File: src/rtl/ipif_register_bank.sv
// ipif_register_bank
//
// Maps N_REG words of IPIF register space onto a flat parameter vector for
// user logic. Each bit belongs to one class, resolved with the priority
// RO > W1C > SELF_RESET > RW:
//   RW         : written with byte enables; optionally via a shadow copy that
//                is applied to the active copy on commit_in
//   SELF_RESET : written like RW (never shadowed); reverts to DEFAULTS once
//                parameters_in disagrees with DEFAULTS
//   RO         : parameters_out holds DEFAULTS, reads return status_in
//   W1C        : sticky, set by event_in, cleared by writing 1
//
// Handshake: a write (read) is accepted in any cycle where some wrce (rdce)
// bit is set and wrack (rdack) is low. The ack is registered, so it is high
// for exactly the cycle after acceptance; a chip enable still held during
// that ack cycle is ignored, giving one action and one ack per transfer.
// Error is registered alongside the ack and is never high without an ack.
//
// Ports:
//   clk, reset            clock, asynchronous active-high reset
//   IPIF_bus2ip_addr      byte address (decoded only when USE_ONEHOT_READ=0)
//   IPIF_bus2ip_data/_be  write data and byte enables
//   IPIF_bus2ip_rdce/wrce per-register read/write chip enables
//   IPIF_ip2bus_data      registered read data
//   IPIF_ip2bus_rdack/wrack/error  single-cycle acks and error flag
//   parameters_out        register contents, word i at [i*W +: W]
//   parameters_in         readback of RW/self-reset bits
//   status_in             live values for RO bits
//   event_in              set pulses for W1C bits
//   commit_in             shadow -> active (SHADOWED=1)
module ipif_register_bank #(
    parameter int C_S_AXI_DATA_WIDTH = 32,
    parameter int C_S_AXI_ADDR_WIDTH = 32,
    parameter int N_REG              = 4,
    parameter int USE_ONEHOT_READ    = 1,
    parameter int SHADOWED           = 0,
    parameter logic [N_REG*C_S_AXI_DATA_WIDTH-1:0] DEFAULTS        = '0,
    parameter logic [N_REG*C_S_AXI_DATA_WIDTH-1:0] SELF_RESET_MASK = '0,
    parameter logic [N_REG*C_S_AXI_DATA_WIDTH-1:0] RO_MASK         = '0,
    parameter logic [N_REG*C_S_AXI_DATA_WIDTH-1:0] W1C_MASK        = '0
) (
    input  logic                                  clk,
    input  logic                                  reset,
    input  logic [C_S_AXI_ADDR_WIDTH-1:0]         IPIF_bus2ip_addr,
    input  logic [C_S_AXI_DATA_WIDTH-1:0]         IPIF_bus2ip_data,
    input  logic [C_S_AXI_DATA_WIDTH/8-1:0]       IPIF_bus2ip_be,
    input  logic [N_REG-1:0]                      IPIF_bus2ip_rdce,
    input  logic [N_REG-1:0]                      IPIF_bus2ip_wrce,
    output logic [C_S_AXI_DATA_WIDTH-1:0]         IPIF_ip2bus_data,
    output logic                                  IPIF_ip2bus_rdack,
    output logic                                  IPIF_ip2bus_wrack,
    output logic                                  IPIF_ip2bus_error,
    output logic [N_REG*C_S_AXI_DATA_WIDTH-1:0]   parameters_out,
    input  logic [N_REG*C_S_AXI_DATA_WIDTH-1:0]   parameters_in,
    input  logic [N_REG*C_S_AXI_DATA_WIDTH-1:0]   status_in,
    input  logic [N_REG*C_S_AXI_DATA_WIDTH-1:0]   event_in,
    input  logic                                  commit_in
);

    localparam int W  = C_S_AXI_DATA_WIDTH;
    localparam int NB = W / 8;
    localparam int PW = N_REG * W;
    localparam int AW = C_S_AXI_ADDR_WIDTH;
    localparam int IW = (N_REG > 1) ? $clog2(N_REG) : 1;

    // Exclusive bit classes after applying the precedence order.
    localparam logic [PW-1:0] RO_M  = RO_MASK;
    localparam logic [PW-1:0] W1C_M = W1C_MASK & ~RO_MASK;
    localparam logic [PW-1:0] SR_M  = SELF_RESET_MASK & ~RO_MASK & ~W1C_MASK;
    localparam logic [PW-1:0] RW_M  = ~(RO_M | W1C_M | SR_M);

    // ------------------------------------------------------------------
    // State
    // ------------------------------------------------------------------
    logic [PW-1:0] active_q, active_d;
    logic [PW-1:0] shadow_q, shadow_d;
    logic [PW-1:0] sticky_q, sticky_d;
    logic [W-1:0]  rdata_q,  rdata_d;
    logic          rdack_q, wrack_q, err_q, err_d;

    // ------------------------------------------------------------------
    // Decode
    // ------------------------------------------------------------------
    function automatic logic [IW-1:0] ce_index(input logic [N_REG-1:0] ce);
        logic [IW-1:0] idx;
        idx = '0;
        for (int i = 0; i < N_REG; i++) begin
            if (ce[i]) idx = IW'(i);
        end
        return idx;
    endfunction

    function automatic logic multi_hot(input logic [N_REG-1:0] ce);
        return (ce & (ce - N_REG'(1))) != '0;
    endfunction

    logic [AW-1:0] addr_word;
    logic          addr_oor;
    logic          wr_acc, rd_acc;
    logic          wr_err, rd_err;
    logic          wr_go;
    logic [IW-1:0] wr_idx, rd_idx;

    assign addr_word = IPIF_bus2ip_addr >> 2;
    assign addr_oor  = addr_word >= AW'(N_REG);

    assign wr_acc = (|IPIF_bus2ip_wrce) & ~wrack_q;
    assign rd_acc = (|IPIF_bus2ip_rdce) & ~rdack_q;

    always_comb begin
        if (USE_ONEHOT_READ != 0) begin
            wr_idx = ce_index(IPIF_bus2ip_wrce);
            rd_idx = ce_index(IPIF_bus2ip_rdce);
            wr_err = multi_hot(IPIF_bus2ip_wrce);
            rd_err = multi_hot(IPIF_bus2ip_rdce);
        end else begin
            wr_idx = addr_word[IW-1:0];
            rd_idx = addr_word[IW-1:0];
            wr_err = addr_oor;
            rd_err = addr_oor;
        end
    end

    assign wr_go = wr_acc & ~wr_err;

    // ------------------------------------------------------------------
    // Write mask: all bits of the enabled bytes of the target word
    // ------------------------------------------------------------------
    logic [PW-1:0] wr_bits;
    logic [PW-1:0] wdata_rep;

    assign wdata_rep = {N_REG{IPIF_bus2ip_data}};

    always_comb begin
        wr_bits = '0;
        for (int i = 0; i < N_REG; i++) begin
            for (int b = 0; b < NB; b++) begin
                if (wr_go && wr_idx == IW'(i) && IPIF_bus2ip_be[b])
                    wr_bits[i*W + b*8 +: 8] = 8'hFF;
            end
        end
    end

    // ------------------------------------------------------------------
    // Next state for register bits
    // ------------------------------------------------------------------
    logic [PW-1:0] sr_rev, sr_hold, sr_new, rw_new;

    always_comb begin
        // Self-reset bits revert wherever the user logic reports a value
        // differing from the default; a write to the byte takes priority.
        sr_rev  = SR_M & (parameters_in ^ DEFAULTS);
        sr_hold = (active_q & ~sr_rev) | (DEFAULTS & sr_rev);
        sr_new  = (sr_hold & ~wr_bits) | (wdata_rep & wr_bits);

        if (SHADOWED != 0) begin
            // Commit uses the shadow value from before this cycle's write.
            rw_new   = commit_in ? shadow_q : active_q;
            shadow_d = (shadow_q & ~wr_bits) | (wdata_rep & wr_bits);
        end else begin
            rw_new   = (active_q & ~wr_bits) | (wdata_rep & wr_bits);
            shadow_d = shadow_q;
        end

        active_d = (rw_new & RW_M) | (sr_new & SR_M) | (DEFAULTS & ~(RW_M | SR_M));

        // Set wins over a same-cycle clear.
        sticky_d = ((sticky_q & ~(wr_bits & wdata_rep)) | event_in) & W1C_M;
    end

    // ------------------------------------------------------------------
    // Read path
    // ------------------------------------------------------------------
    logic [PW-1:0] rd_view;
    logic [W-1:0]  rd_word;

    assign rd_view = (status_in & RO_M) | (sticky_q & W1C_M)
                   | (parameters_in & ~(RO_M | W1C_M));

    always_comb begin
        rd_word = '0;
        for (int i = 0; i < N_REG; i++) begin
            if (rd_idx == IW'(i)) rd_word = rd_view[i*W +: W];
        end
        rdata_d = (rd_acc && !rd_err) ? rd_word : '0;
        err_d   = (rd_acc & rd_err) | (wr_acc & wr_err);
    end

    // ------------------------------------------------------------------
    // Registers
    // ------------------------------------------------------------------
    always_ff @(posedge clk or posedge reset) begin
        if (reset) begin
            active_q <= DEFAULTS;
            shadow_q <= DEFAULTS;
            sticky_q <= '0;
            rdata_q  <= '0;
            rdack_q  <= 1'b0;
            wrack_q  <= 1'b0;
            err_q    <= 1'b0;
        end else begin
            active_q <= active_d;
            shadow_q <= shadow_d;
            sticky_q <= sticky_d;
            rdata_q  <= rdata_d;
            rdack_q  <= rd_acc;
            wrack_q  <= wr_acc;
            err_q    <= err_d;
        end
    end

    assign parameters_out    = (active_q & (RW_M | SR_M)) | (DEFAULTS & RO_M)
                             | (sticky_q & W1C_M);
    assign IPIF_ip2bus_data  = rdata_q;
    assign IPIF_ip2bus_rdack = rdack_q;
    assign IPIF_ip2bus_wrack = wrack_q;
    assign IPIF_ip2bus_error = err_q;

endmodule

File: config.mk
export PLATFORM = asap7
export DESIGN_NAME = ipif_register_bank
export DESIGN_NICKNAME = d
export VERILOG_FILES = /design/src/rtl/ipif_register_bank.sv
export SDC_FILE = /design/constraint.sdc
export NUM_CORES = 1
export LEC_CHECK = 0
export BUFFER_PORTS_ARGS = -buffer_cell BUFx2_ASAP7_75t_R
export CORE_AREA = 1 1 20.6 20.8
export CORNER = WC
export DETAILED_ROUTE_END_ITERATION = 12
export DIE_AREA = 0 0 21.6 21.8
export PLACE_DENSITY = 0.58
export SLEW_MARGIN = 20
export SYNTH_ARGS = -nofsm -noshare
export SYNTH_HDL_FRONTEND = slang
export SYNTH_SLANG_ARGS = --single-unit
File: constraint.sdc
# times in ps, capacitances in fF
create_clock -name clk -period 1450 [get_ports clk]
set_input_delay 217.5 -clock clk [delete_from_list [all_inputs] [get_ports clk]]
set_output_delay 217.5 -clock clk [all_outputs]
set_load 5 [all_outputs]
-- Word level (Yosys, flattened, before mapping)
Cells that the tools add are included.
- input port bits: 463
- logic and storage cells: 83
- register bits after elaboration: 163
- output and inout port bits: 163
- equality and inequality tests: 6
- reductions and logical operators: 28
- bitwise operators: 15
- muxes and demuxes: 27
- add/subtract/negate cells: 2
- operators with widths (operator ; number):
    128-bit bitwise AND ; 2
    32-bit 2-to-1 mux ; 5
    8-bit 2-to-1 mux ; 16
    128-bit inverter ; 1
    128-bit OR ; 1
    1-bit logical AND ; 21
    4-bit bitwise AND ; 2
    2-bit equality test (second input constant) ; 4
    2-bit 2-to-1 mux ; 4
    4-bit nonzero test ; 2
    4-bit OR reduction ; 2
    4-bit by 1-bit subtractor with 4-bit output (second input constant) ; 2
    1-bit bitwise AND ; 5
    2-bit by 1-bit equality test with 1-bit output (second input constant) ; 2
    2-bit zero test ; 2
    1-bit inverter ; 3
    1-bit 2-to-1 mux ; 2
    1-bit zero test ; 1
    1-bit OR ; 1

-- Depth between registers and ports, before layout
Gate-level depths: netlist of the first run.
- word-level depth: 11
- mapped depth: 7

-- Least setup slack after synthesis of the first run
No wires, ideal clock.
- kind: input to register
- start: input port IPIF_bus2ip_wrce[2]
- end: register active_q[64] (netlist: parameters_out[64])
- stages: 7
- library setup time: 34.0 ps
- path slack: 956.8 ps
- arrival: 459.2 ps
- data required time: 1416.0 ps
- cell sequence: BUFx3 > INVx4 > OR5x1 > BUFx6f > BUFx12f > NAND2x1 > OA21x2
- word-level cells in the longest chain between the ends: 11
- elaborated cells on any way between the ends: 17
- those cells by class: add/sub: 1; eq/ne: 1; mux: 3; bitwise: 8; reduce/logical: 4
- ends and longest elaborated chain (item ; RTL line ; RTL):
    start, declared ; 48 ; input logic [N_REG-1:0] IPIF_bus2ip_wrce,
    4-bit by 1-bit subtractor with 4-bit output ; 94 ; return (ce & (ce - N_REG'(1))) != '0;
    4-bit bitwise AND ; 94 ;
    4-bit nonzero test ; 94 ;
    1-bit inverter ; 124 ; assign wr_go = wr_acc & ~wr_err;
    1-bit bitwise AND ; 124 ;
    1-bit logical AND (*) (2 in a row) ; 138 ; if (wr_go && wr_idx == IW'(i) && IPIF_bus2ip_be[b])
    8-bit 2-to-1 mux (*) ; 138 ;
    128-bit inverter ; 161 ; rw_new = (active_q & ~wr_bits) | (wdata_rep & wr_bits);
    128-bit bitwise AND ; 161 ;
    128-bit OR (*) ; 161 ;
    end signal, assigned ; 202 ; active_q <= active_d;
    end, declared ; 75 ; logic [PW-1:0] active_q, active_d;
Mark *: on every way between the ends. The rest lies on a longest branch, timed or not.

-- Final worst setup path of the first run
- start: input port IPIF_bus2ip_rdce[3]
- end: register rdata_q[30] (netlist: IPIF_ip2bus_data[30])
- word-level cells in the longest chain between the ends: 7
- elaborated cells on any way between the ends: 17
- those cells by class: add/sub: 1; eq/ne: 3; mux: 6; bitwise: 2; reduce/logical: 5
- ends and longest elaborated chain (item ; RTL line ; RTL):
    start, declared ; 47 ; input logic [N_REG-1:0] IPIF_bus2ip_rdce,
    parallel branches: the longest is 6 deep, another holds 4-bit by 1-bit subtractor with 4-bit output ; n/a ;
    32-bit 2-to-1 mux (*) ; 185 ; rdata_d = (rd_acc && !rd_err) ? rd_word : '0;
    via rdata_d[30] ; 78 ; logic [W-1:0] rdata_q, rdata_d;
    end signal, assigned ; 205 ; rdata_q <= rdata_d;
    end, declared ; 78 ;
Mark *: on every way through the listed nets, which the timed path passes.

==> metrics.md, run 1 <==
| Metric | Value |
|---|---|
| Initial Util | `between 30 and 40%` |
| Share of Yosys cell area claimed by the top area cell type | `51.7%` |
| Fin Setup TNS | `0 ps` |
| Synth Instances | `~840` |
| Final hold vios | `0` |
| PwrDens | `approximately 2500 nW/um2` |
| Lkg Pwr | `between 1500 and 2000 nW` |
| WL/cell | `approximately 2.2 um` |
| Rows | `73` |
| Final setup fails | `0` |
| Clock-pin slew on the worst setup and hold paths | `between 20 and 25 ps` |
| Share of async-settable or async-resettable flops after synthesis | `100%` |
| Register bit total from synthesis | `approximately 160` |
| Largest cells by area after synthesis | `DFFASRHQNx1 52%, OA21x2 17%, INVx1 6.3%` |
| Top cells by count, synth | `194 x OA21x2, 172 x INVx1, 163 x DFFASRHQNx1` |
| Critical path endpoint category | `register` |
| RSZ-0062 raised after global routing | `no` |
| Crit-path max cell delay | `about 100 ps` |
| Minimum clock period | `a little under 600 ps` |
| Via count | `9,169` |
| Max-cap violations | `0` |
| Sequential share of the synthesized area | `about half` |
| Setup bufs post-CTS | `0` |
| Clk Latency, worst-skew pair | `between 100 and 150 ps` |
| Crit-path cells | `BUFx2, INVx1, BUFx2, OA211x2, OA21x2, AND2x2` |
| First-pass GRT wire length | `between 4 and 5 mm` |
| Nets@finish | `about 1,800` |
| GRT overflow | `0` |
| Hold path cells | `2` |
| DRT Pass-1 Iters | `4` |
| Achievable Freq | `between 1.5 and 2 GHz` |
| Worst Hold End | `parameters_out[56]` |
| DRT iter0 DRCs | `183` |
| Hold wc startpoint | `parameters_out[56]` |
| Die ar. | `471 um2` |
| Cell with the most instances after synthesis | `OA21x2` |
| Core ar. | `a little under 400 um2` |
| Run status | `finished, final reports clean` |
| Slew at the pin with the worst max-slew slack | `223 ps` |
| Area delta synth->final | `30.2%` |
| CTS Buf Count | `17` |
| Critical path startpoint category | `primary input` |
| Peak supply drop | `0.000788 V` |
| Final instance area | `between 150 and 200 um2` |
| Worst flop-to-flop path startpoint | `IPIF_ip2bus_wrack` |
| Post-synthesis cell area | `between 100 and 150 um2` |
| Buffers on Ports | `roughly 340` |
| Cell variety after synth | `27` |
| Ys Warns | `1` |
| Reg2Reg Setup Slack | `between 900 and 1000 ps` |
| Residual DRC | `0` |
| HPWL after detailed placement | `roughly 2.5 mm` |
| TritonCTS clock tree | `done` |
| Via density | `around 6.2` |
| Maximum fanout along the worst path | `36` |
| Max-slew violation count | `0` |
| Fin crit share | `between 40% and 50%` |
| Tightest Hold Check Type | `reg2reg` |
| Inserted Diodes | `0` |
| H-tree Lvls | `4` |
| All-Layer GR Usage | `8.24%` |
| Kind of critical path | `in2reg` |
| Post-route ant nets | `0` |
| DP Area | `~150 um2` |
| WP data arrival | `around 700 ps` |
| Slew HR | `30.4%` |
| CTS sink cnt | `roughly 160` |
| Placer congestion estimate | `0.578` |
| Crit path required time | `approximately 1600 ps` |
| Clk root buf | `BUFx4` |
| # IOs | `around 630` |
| Cell mode on critical path | `BUFx2` |
| Die Ht | `between 20 and 25 um` |
| Worst R2R Path Depth | `5` |
| Die Wd | `21.6 um` |
| Top_reg_cell synth | `DFFASRHQNx1` |
| CTS-repair resized insts | `0` |
| CTS Hold Bufs | `0` |
| Clk_skew | `8.01 ps` |
| Layout cell share with drive strength beyond 1 | `a little under half` |
| Cell taking the most area after synthesis | `DFFASRHQNx1` |
| Total wire length | `between 3 and 4 mm` |
| Vias in the first global route | `approximately 8,700` |
| Syn Area/Cell | `between 0.1 and 0.15 um2` |
| Pin count of the biggest net entering global routing | `between 60 and 70` |
| Slowest CP cell | `OA211x2` |
| Clock buffer depth | `2` |
| Reg-to-Reg End | `parameters_out[5]` |
[power breakdown]
part	switching, mW	internal (mW)
Sequential	0.0119	0.130
Clock	0.0368	0.0550
Combinational	0.0923	0.0638
[per-stage QoR]
stage	instances	hold slack, ps	utilization [%]	setup slack, ps	total power [mW]
finish	1468	103	40.4	856	0.391
global route	1468	106	40.4	852	0.405
CTS	1466	103	40.3	876	0.395
detailed placement	1436	102	39.0	745	0.302
global placement	1436	103	39.0	696	0.302
floorplan	998	99.4	-	451	0.257
[metal layers]
metal  global-route usage [%]  wire (um)  vias up
M4                       6.13        522      122
M2                       17.4       1170     4900
M5                       2.46         96        0
M6                          0          0        0
M3                       15.0       1420      675
M7                          0          0        -
M1                          -          -     3472
[worst max path at each step]
stage | startpoint | to | slack, ps | depth (start not counted)
floorplan | reset | IPIF_ip2bus_data[0] | 451 | 1
global placement | IPIF_bus2ip_rdce[2] | IPIF_ip2bus_data[21] | 696 | 5
detailed placement | IPIF_bus2ip_rdce[3] | IPIF_ip2bus_data[20] | 745 | 6
CTS | IPIF_bus2ip_rdce[3] | IPIF_ip2bus_data[30] | 876 | 6
global route | IPIF_bus2ip_rdce[3] | IPIF_ip2bus_data[30] | 852 | 6
finish | IPIF_bus2ip_rdce[3] | IPIF_ip2bus_data[30] | 856 | 6
[layout by cell type, fill, tap and decap left out, drive strengths merged]
cell type and instances:
AND3 24, OAI21 1, OA21 194, INV 175
AND2 32, BUF 373, NAND2 69, OA211 3
XOR2 1, NOR2 10, MAJ 2, OR4 6
DFFASRHQN 163, TIEHI 163, AO221 10, OR3 66
OR5 4, AO22 23, OR2 3
[cell type report]
class	instances	area, um2
fillers	2022	230
tie cells	163	7.13
inverters	174	7.74
clock buffers	29	5.04
clock inverters	1	0.117
well taps	146	4.26
repair buffers	344	25.3
flip-flops and latches	163	61.8
multi-input cells	448	44.3
[critical path: cells and delay by family]
family	cells	cell delay, ps
AOI/OAI and AO/OA	2	196
and+or+nand+nor	1	63
buffers and inverters	3	200
[state kept, by name, indices dropped and copies added, names as in the netlist]
signal             flops
IPIF_ip2bus_data      32
IPIF_ip2bus_error      1
IPIF_ip2bus_rdack      1
IPIF_ip2bus_wrack      1
parameters_out       128
[logic make-up after synthesis]
group | count (synthesis) | share of synthesized area, %
compound gates | 231 | 20.7
simple gates | 214 | 16.0
buf+inv | 224 | 11.2
flops | 163 | 51.7
fa+ha+maj | 2 | 0.220
other cells | 1 | 0.0366
xor+xnor | 1 | 0.134
(Power assumes the default switching activity.)
==> run 2: changes to the inputs <==
--- a/config.mk
+++ b/config.mk
@@ -6,11 +6,11 @@
 export NUM_CORES = 1
 export LEC_CHECK = 0
 export BUFFER_PORTS_ARGS = -buffer_cell BUFx2_ASAP7_75t_R
-export CORE_AREA = 1 1 20.6 20.8
+export CORE_AREA = 1 1 20.3 20.5
 export CORNER = WC
 export DETAILED_ROUTE_END_ITERATION = 12
-export DIE_AREA = 0 0 21.6 21.8
-export PLACE_DENSITY = 0.58
+export DIE_AREA = 0 0 21.3 21.5
+export PLACE_DENSITY = 0.6
 export SLEW_MARGIN = 20
 export SYNTH_ARGS = -nofsm -noshare
 export SYNTH_HDL_FRONTEND = slang
==> constraint.sdc (replaced) <==
# times in ps, capacitances in fF
create_clock -name clk -period 570 [get_ports clk]
set_input_delay 85.5 -clock clk [delete_from_list [all_inputs] [get_ports clk]]
set_output_delay 85.5 -clock clk [all_outputs]
set_load 5 [all_outputs]
==> run 2 against run 1 <==
Global-route usage up 0.41 points. Largest cell class unchanged. Sequential share of layout area down 0.94 points. Clock power rose to 2.5 times the previous value. First-iteration DRC count down 12%. Setup slack worse by 750 ps. Die area down 2.7%. Flip-flop and latch count unchanged. Wire length up 0.59%.
==> metrics.md, run 2 (synthesis results as in run 1) <==
| Metric | Value |
|---|---|
| Maximum fanout along the worst path | `15` |
| Hold wc startpoint | `parameters_in[126]` |
| Hold path cells | `3` |
| CTS-repair resized insts | `0` |
| Kind of critical path | `reg2reg` |
| CTS Buf Count | `17` |
| Slew at the pin with the worst max-slew slack | `around 230 ps` |
| Inserted Diodes | `0` |
| GRT overflow | `0` |
| Clock buffer depth | `2` |
| Crit-path cells | `INVx3, OR4x1, BUFx2, OR3x1, OA21x2` |
| Fin crit share | `about four fifths` |
| Lkg Pwr | `around 1600 nW` |
| Minimum clock period | `466 ps` |
| Final setup fails | `0` |
| Clk_skew | `between 7 and 8 ps` |
| CTS Hold Bufs | `34` |
| RSZ-0062 raised after global routing | `no` |
| Critical path startpoint category | `register` |
| Rows | `between 70 and 80` |
| Residual DRC | `0` |
| Slowest CP cell | `OR4x1` |
| Commonest cells after routing, fill and taps aside | `390 x BUFx2, 194 x OA21x2, 171 x INVx1, 163 x DFFASRHQNx1, 163 x TIEHIx1` |
| Tightest Hold Check Type | `in2reg` |
| Die ar. | `about 460 um2` |
| Crit-path max cell delay | `118 ps` |
| Placer congestion estimate | `between 0.5 and 0.6` |
| PwrDens | `roughly 6300 nW/um2` |
| TritonCTS clock tree | `done` |
| Area delta synth->final | `33.3%` |
| Total wire length | `roughly 3.2 mm` |
| WP data arrival | `561 ps` |
| Design Power | `roughly 1000 uW` |
| Slew HR | `approximately 29%` |
| Most common cell after layout, fill and taps aside | `BUFx2` |
| All-Layer GR Usage | `8.65%` |
| Peak supply drop | `0.00183 V` |
| Final hold vios | `0` |
| Worst flop-to-flop path startpoint | `IPIF_ip2bus_wrack` |
| H-tree Lvls | `4` |
| First-pass GRT wire length | `slightly below 5 mm` |
| Fillers | `about 1,900` |
| Via density | `~6.2` |
| Reg2Reg Setup Slack | `between 100 and 150 ps` |
| Fin Setup TNS | `0 ps` |
| DRT iter0 DRCs | `roughly 160` |
| Clk root buf | `BUFx4` |
| Final Util | `43.2%` |
| Layout cell share with drive strength beyond 1 | `48.5%` |
| Clock-pin slew on the worst setup and hold paths | `24 ps` |
| Buffers on Ports | `336` |
| Max FFs per register | `between 100 and 150` |
| Clk Latency, worst-skew pair | `roughly 130 ps` |
| Critical path endpoint category | `register` |
| Via count | `~9,400` |
| Max-slew violation count | `0` |
| Worst hold margin | `14.2 ps` |
| Initial Util | `between 30% and 40%` |
| HPWL after detailed placement | `~2.5 mm` |
| Die Wd | `roughly 21 um` |
| Post-route ant nets | `0` |
| Pin count of the biggest net entering global routing | `67` |
| Achievable Freq | `about 2.1 GHz` |
| CTS sink cnt | `163` |
| Nets@finish | `around 1,800` |
| Vias in the first global route | `just under 9,000` |
| Core ar. | `369 um2` |
| DRT Pass-1 Iters | `4` |
| Max-cap violations | `0` |
| WL/cell | `approximately 2.1 um` |
| Reg-to-Reg End | `parameters_out[121]` |
| Run status | `finished, final reports clean` |
| Worst Hold End | `IPIF_ip2bus_data[30]` |
| Die Ht | `~22 um` |
| Crit path required time | `664 ps` |
| Setup bufs post-CTS | `0` |
| Worst R2R Path Depth | `5` |
| # IOs | `626` |
run 2: cell count changes in the layout (fill, tap and decap cells not counted), sizes merged:
cell     before  now
CKINVDC       0    1
INV         175  178
BUF         373  417
run 2: through the flow:
| stage | setup slack [ps] | instances | cell area, um2 |
|---|---|---|---|
| final | 104 | 1512 | 159 |
| after global routing | 85.7 | 1512 | 159 |
| after CTS | 101 | 1510 | 159 |
| after detailed placement | 107 | 1445 | 151 |
| after global placement | 115 | 1445 | 151 |
| after floorplan | 108 | 998 | 127 |
run 2: report_power, final:
group	total (mW)	leakage [nW]	switching [mW]	internal (mW)
clock network	0.233	102	0.0979	0.135
logic	0.403	1050	0.236	0.166
registers	0.362	407	0.0309	0.330
run 2: area by class of cell:
type,count,area [um2],area share [%]
clock buffer,26,4.72,2.96
clock inverter,5,0.656,0.412
inverter,174,7.76,4.87
multi-input combinational,448,44.3,27.8
sequential,163,61.8,38.8
tap,142,4.14,2.60
tie,163,7.13,4.47
timing repair buffer,391,28.9,18.1
run 2: worst max path at each step:
stage / from / end / cells after the start
floorplan: reset / IPIF_ip2bus_data[0] / 1
global placement: IPIF_ip2bus_wrack / parameters_out[121] / 5
detailed placement: IPIF_ip2bus_wrack / parameters_out[120] / 5
CTS: IPIF_ip2bus_wrack / parameters_out[120] / 5
global route: IPIF_ip2bus_wrack / parameters_out[120] / 5
finish: IPIF_ip2bus_wrack / parameters_out[121] / 5
run 2: critical path, delay by kind of cell, from the launching register on:
kind                   cells  cell delay, ps
AO/OA/AOI/OAI              1              32
flip-flops                 1             117
AND/OR/NAND/NOR            2             155
buffers and inverters      2             123
run 2: routing by layer:
metal  vias up  global-route usage, %  wire, um  share of wire, %
M5           0                   2.55       105               3.3
M7           -                      0         0                 0
M1        3567                      -         -                 -
M3         669                   15.6      1410                44
M4         124                   5.91       499                15
M2        5019                   18.9      1210                38
M6           0                      0         0                 0
==> run 3: changes to the inputs <==
==> constraint.sdc (replaced) <==
# times in ps, capacitances in fF
create_clock -name clk -period 465 [get_ports clk]
set_input_delay 69.75 -clock clk [delete_from_list [all_inputs] [get_ports clk]]
set_output_delay 69.75 -clock clk [all_outputs]
set_load 5 [all_outputs]
==> run 3 against run 2 <==
Setup slack lost 65 ps. Fmax grew 9.4%. Utilization up 1.9 points. Sequential share of layout area is 1.6 points lower. Cell count up 6.5%. First-iteration DRC count decreased by 6.2%. Register-to-register slack got worse by 65 ps. Total power rose by 24%. Critical path type unchanged. Critical endpoint is now parameters_out[15]. Largest power group unchanged.
==> metrics.md, run 3 (synthesis results as in run 1) <==
| Metric | Value |
|---|---|
| Run status | `finished, final reports clean` |
| Rows | `71` |
| Critical path endpoint category | `register` |
| Max-cap violations | `0` |
| Inserted Diodes | `0` |
| Slew HR | `28.3%` |
| Slew at the pin with the worst max-slew slack | `around 230 ps` |
| Kind of critical path | `reg2reg` |
| Minimum clock period | `427 ps` |
| Clk_skew | `between 10 and 15 ps` |
| Final setup fails | `0` |
| Lkg Pwr | `approximately 1700 nW` |
| Most common cell after layout, fill and taps aside | `BUFx2` |
| TritonCTS clock tree | `done` |
| HPWL after detailed placement | `2.54 mm` |
| WP data arrival | `522 ps` |
| Final Util | `a little under half` |
| Tightest Hold Check Type | `in2async` |
| Post-route ant nets | `0` |
| RSZ-0062 raised after global routing | `no` |
| H-tree Lvls | `4` |
| Residual DRC | `0` |
| Reg2Reg Setup Slack | `~38 ps` |
| Max FFs per register | `around 130` |
| Die ar. | `between 400 and 500 um2` |
| CTS Buf Count | `17` |
| GRT overflow | `0` |
| DP Area | `between 150 and 200 um2` |
| Buffers on Ports | `336` |
| Clock-pin slew on the worst setup and hold paths | `~24 ps` |
| Clk root buf | `BUFx4` |
| Fillers | `1,859` |
| Achievable Freq | `between 2 and 2.5 GHz` |
| CTS Hold Bufs | `between 80 and 90` |
| Peak supply drop | `between 0.0015 and 0.002 V` |
| CTS-repair resized insts | `0` |
| Crit path required time | `approximately 560 ps` |
| Slowest CP cell | `OR4x2` |
| Max-slew violation count | `0` |
| Final instance area | `around 170 um2` |
| # IOs | `between 600 and 700` |
| Area delta synth->final | `39.1%` |
| Pin count of the biggest net entering global routing | `65` |
| Vias in the first global route | `9,308` |
| Clk Latency, worst-skew pair | `around 130 ps` |
| Setup bufs post-CTS | `0` |
| Via count | `~10,000` |
| First-pass GRT wire length | `~5.1 mm` |
| CTS sink cnt | `approximately 160` |
| Fin crit share | `between 90% and 100%` |
| Critical path startpoint category | `register` |
| Crit-path cells | `INVx3, OR4x2, NOR2x1, OA21x2` |
| Nets@finish | `~1,900` |
| All-Layer GR Usage | `8.79%` |
| Placer congestion estimate | `around 0.6` |
| Die Ht | `between 20 and 25 um` |
| Fin Setup TNS | `0 ps` |
| DRT iter0 DRCs | `~150` |
| DRT Pass-1 Iters | `3` |
| Crit-path max cell delay | `approximately 110 ps` |
| Final hold vios | `0` |
| Maximum fanout along the worst path | `15` |
| WL/cell | `2.07 um` |
| Total wire length | `3.34 mm` |
| Core ar. | `between 300 and 400 um2` |
| Die Wd | `~21 um` |
| Layout cell share with drive strength beyond 1 | `52.0%` |
| Clock buffer depth | `2` |
| PwrDens | `approximately 7400 nW/um2` |
| Initial Util | `32.4%` |
| Via density | `between 6 and 7` |
| Design Power | `approximately 1.2 mW` |
| Commonest cells after routing, fill and taps aside | `486 x BUFx2, 194 x OA21x2, 171 x INVx1, 163 x DFFASRHQNx1, 163 x TIEHIx1` |
run 3: metrics by stage:
stage / hold slack, ps / instances / worst slack (ps)
after floorplan: 84.6 / 998 / 18.5
after global placement: 103 / 1452 / 47.8
after detailed placement: 103 / 1452 / 46.2
after CTS: 0.0724 / 1568 / 37.7
after global routing: 0.219 / 1611 / 26.8
final: 7.68 / 1611 / 38.4
run 3: power breakdown:
group          internal [mW]  total (mW)  switching (mW)  leakage [nW]
Combinational          0.211       0.506           0.294          1140
Clock                  0.167       0.288           0.121           103
Sequential             0.405       0.443          0.0378           407
Total                  0.783        1.24           0.453          1650
run 3: worst paths after layout:
kind | startpoint | end | cells after the start
max | IPIF_ip2bus_wrack | parameters_out[15] | 4
min | reset | IPIF_ip2bus_data[9] | 4
max reg2reg | IPIF_ip2bus_wrack | parameters_out[15] | 4
min reg2reg | parameters_out[89] | parameters_out[89] | 2
max in group asynchronous | reset | parameters_out[111] | 5
min in group clk | IPIF_bus2ip_data[5] | parameters_out[69] | 3
run 3: layer usage:
metal,GRT usage [%],routed length (um),vias to the layer above
M3,16.1,1480,780
M4,5.95,529,120
M2,19.0,1220,5399
M1,-,-,3764
M7,0,0,-
M5,2.53,108,0
M6,0,0,0
run 3: layout make-up:
cell class | count | area, um2 | share of cell area (%)
Tie cell | 163 | 7.13 | 4.29
Tap cell | 142 | 4.14 | 2.49
Inverter | 174 | 7.76 | 4.67
Multi-Input combinational cell | 448 | 44.3 | 26.6
Timing Repair Buffer | 489 | 35.9 | 21.6
Clock inverter | 5 | 0.467 | 0.281
Sequential cell | 163 | 61.8 | 37.2
Clock buffer | 27 | 4.77 | 2.87
run 3: worst max-delay path: cells and delay by family, from the launching register on:
kind / cells / cell delay (ps)
compound gates: 1 / 54
buf+inv: 1 / 31
flops: 1 / 111
simple gates: 2 / 190
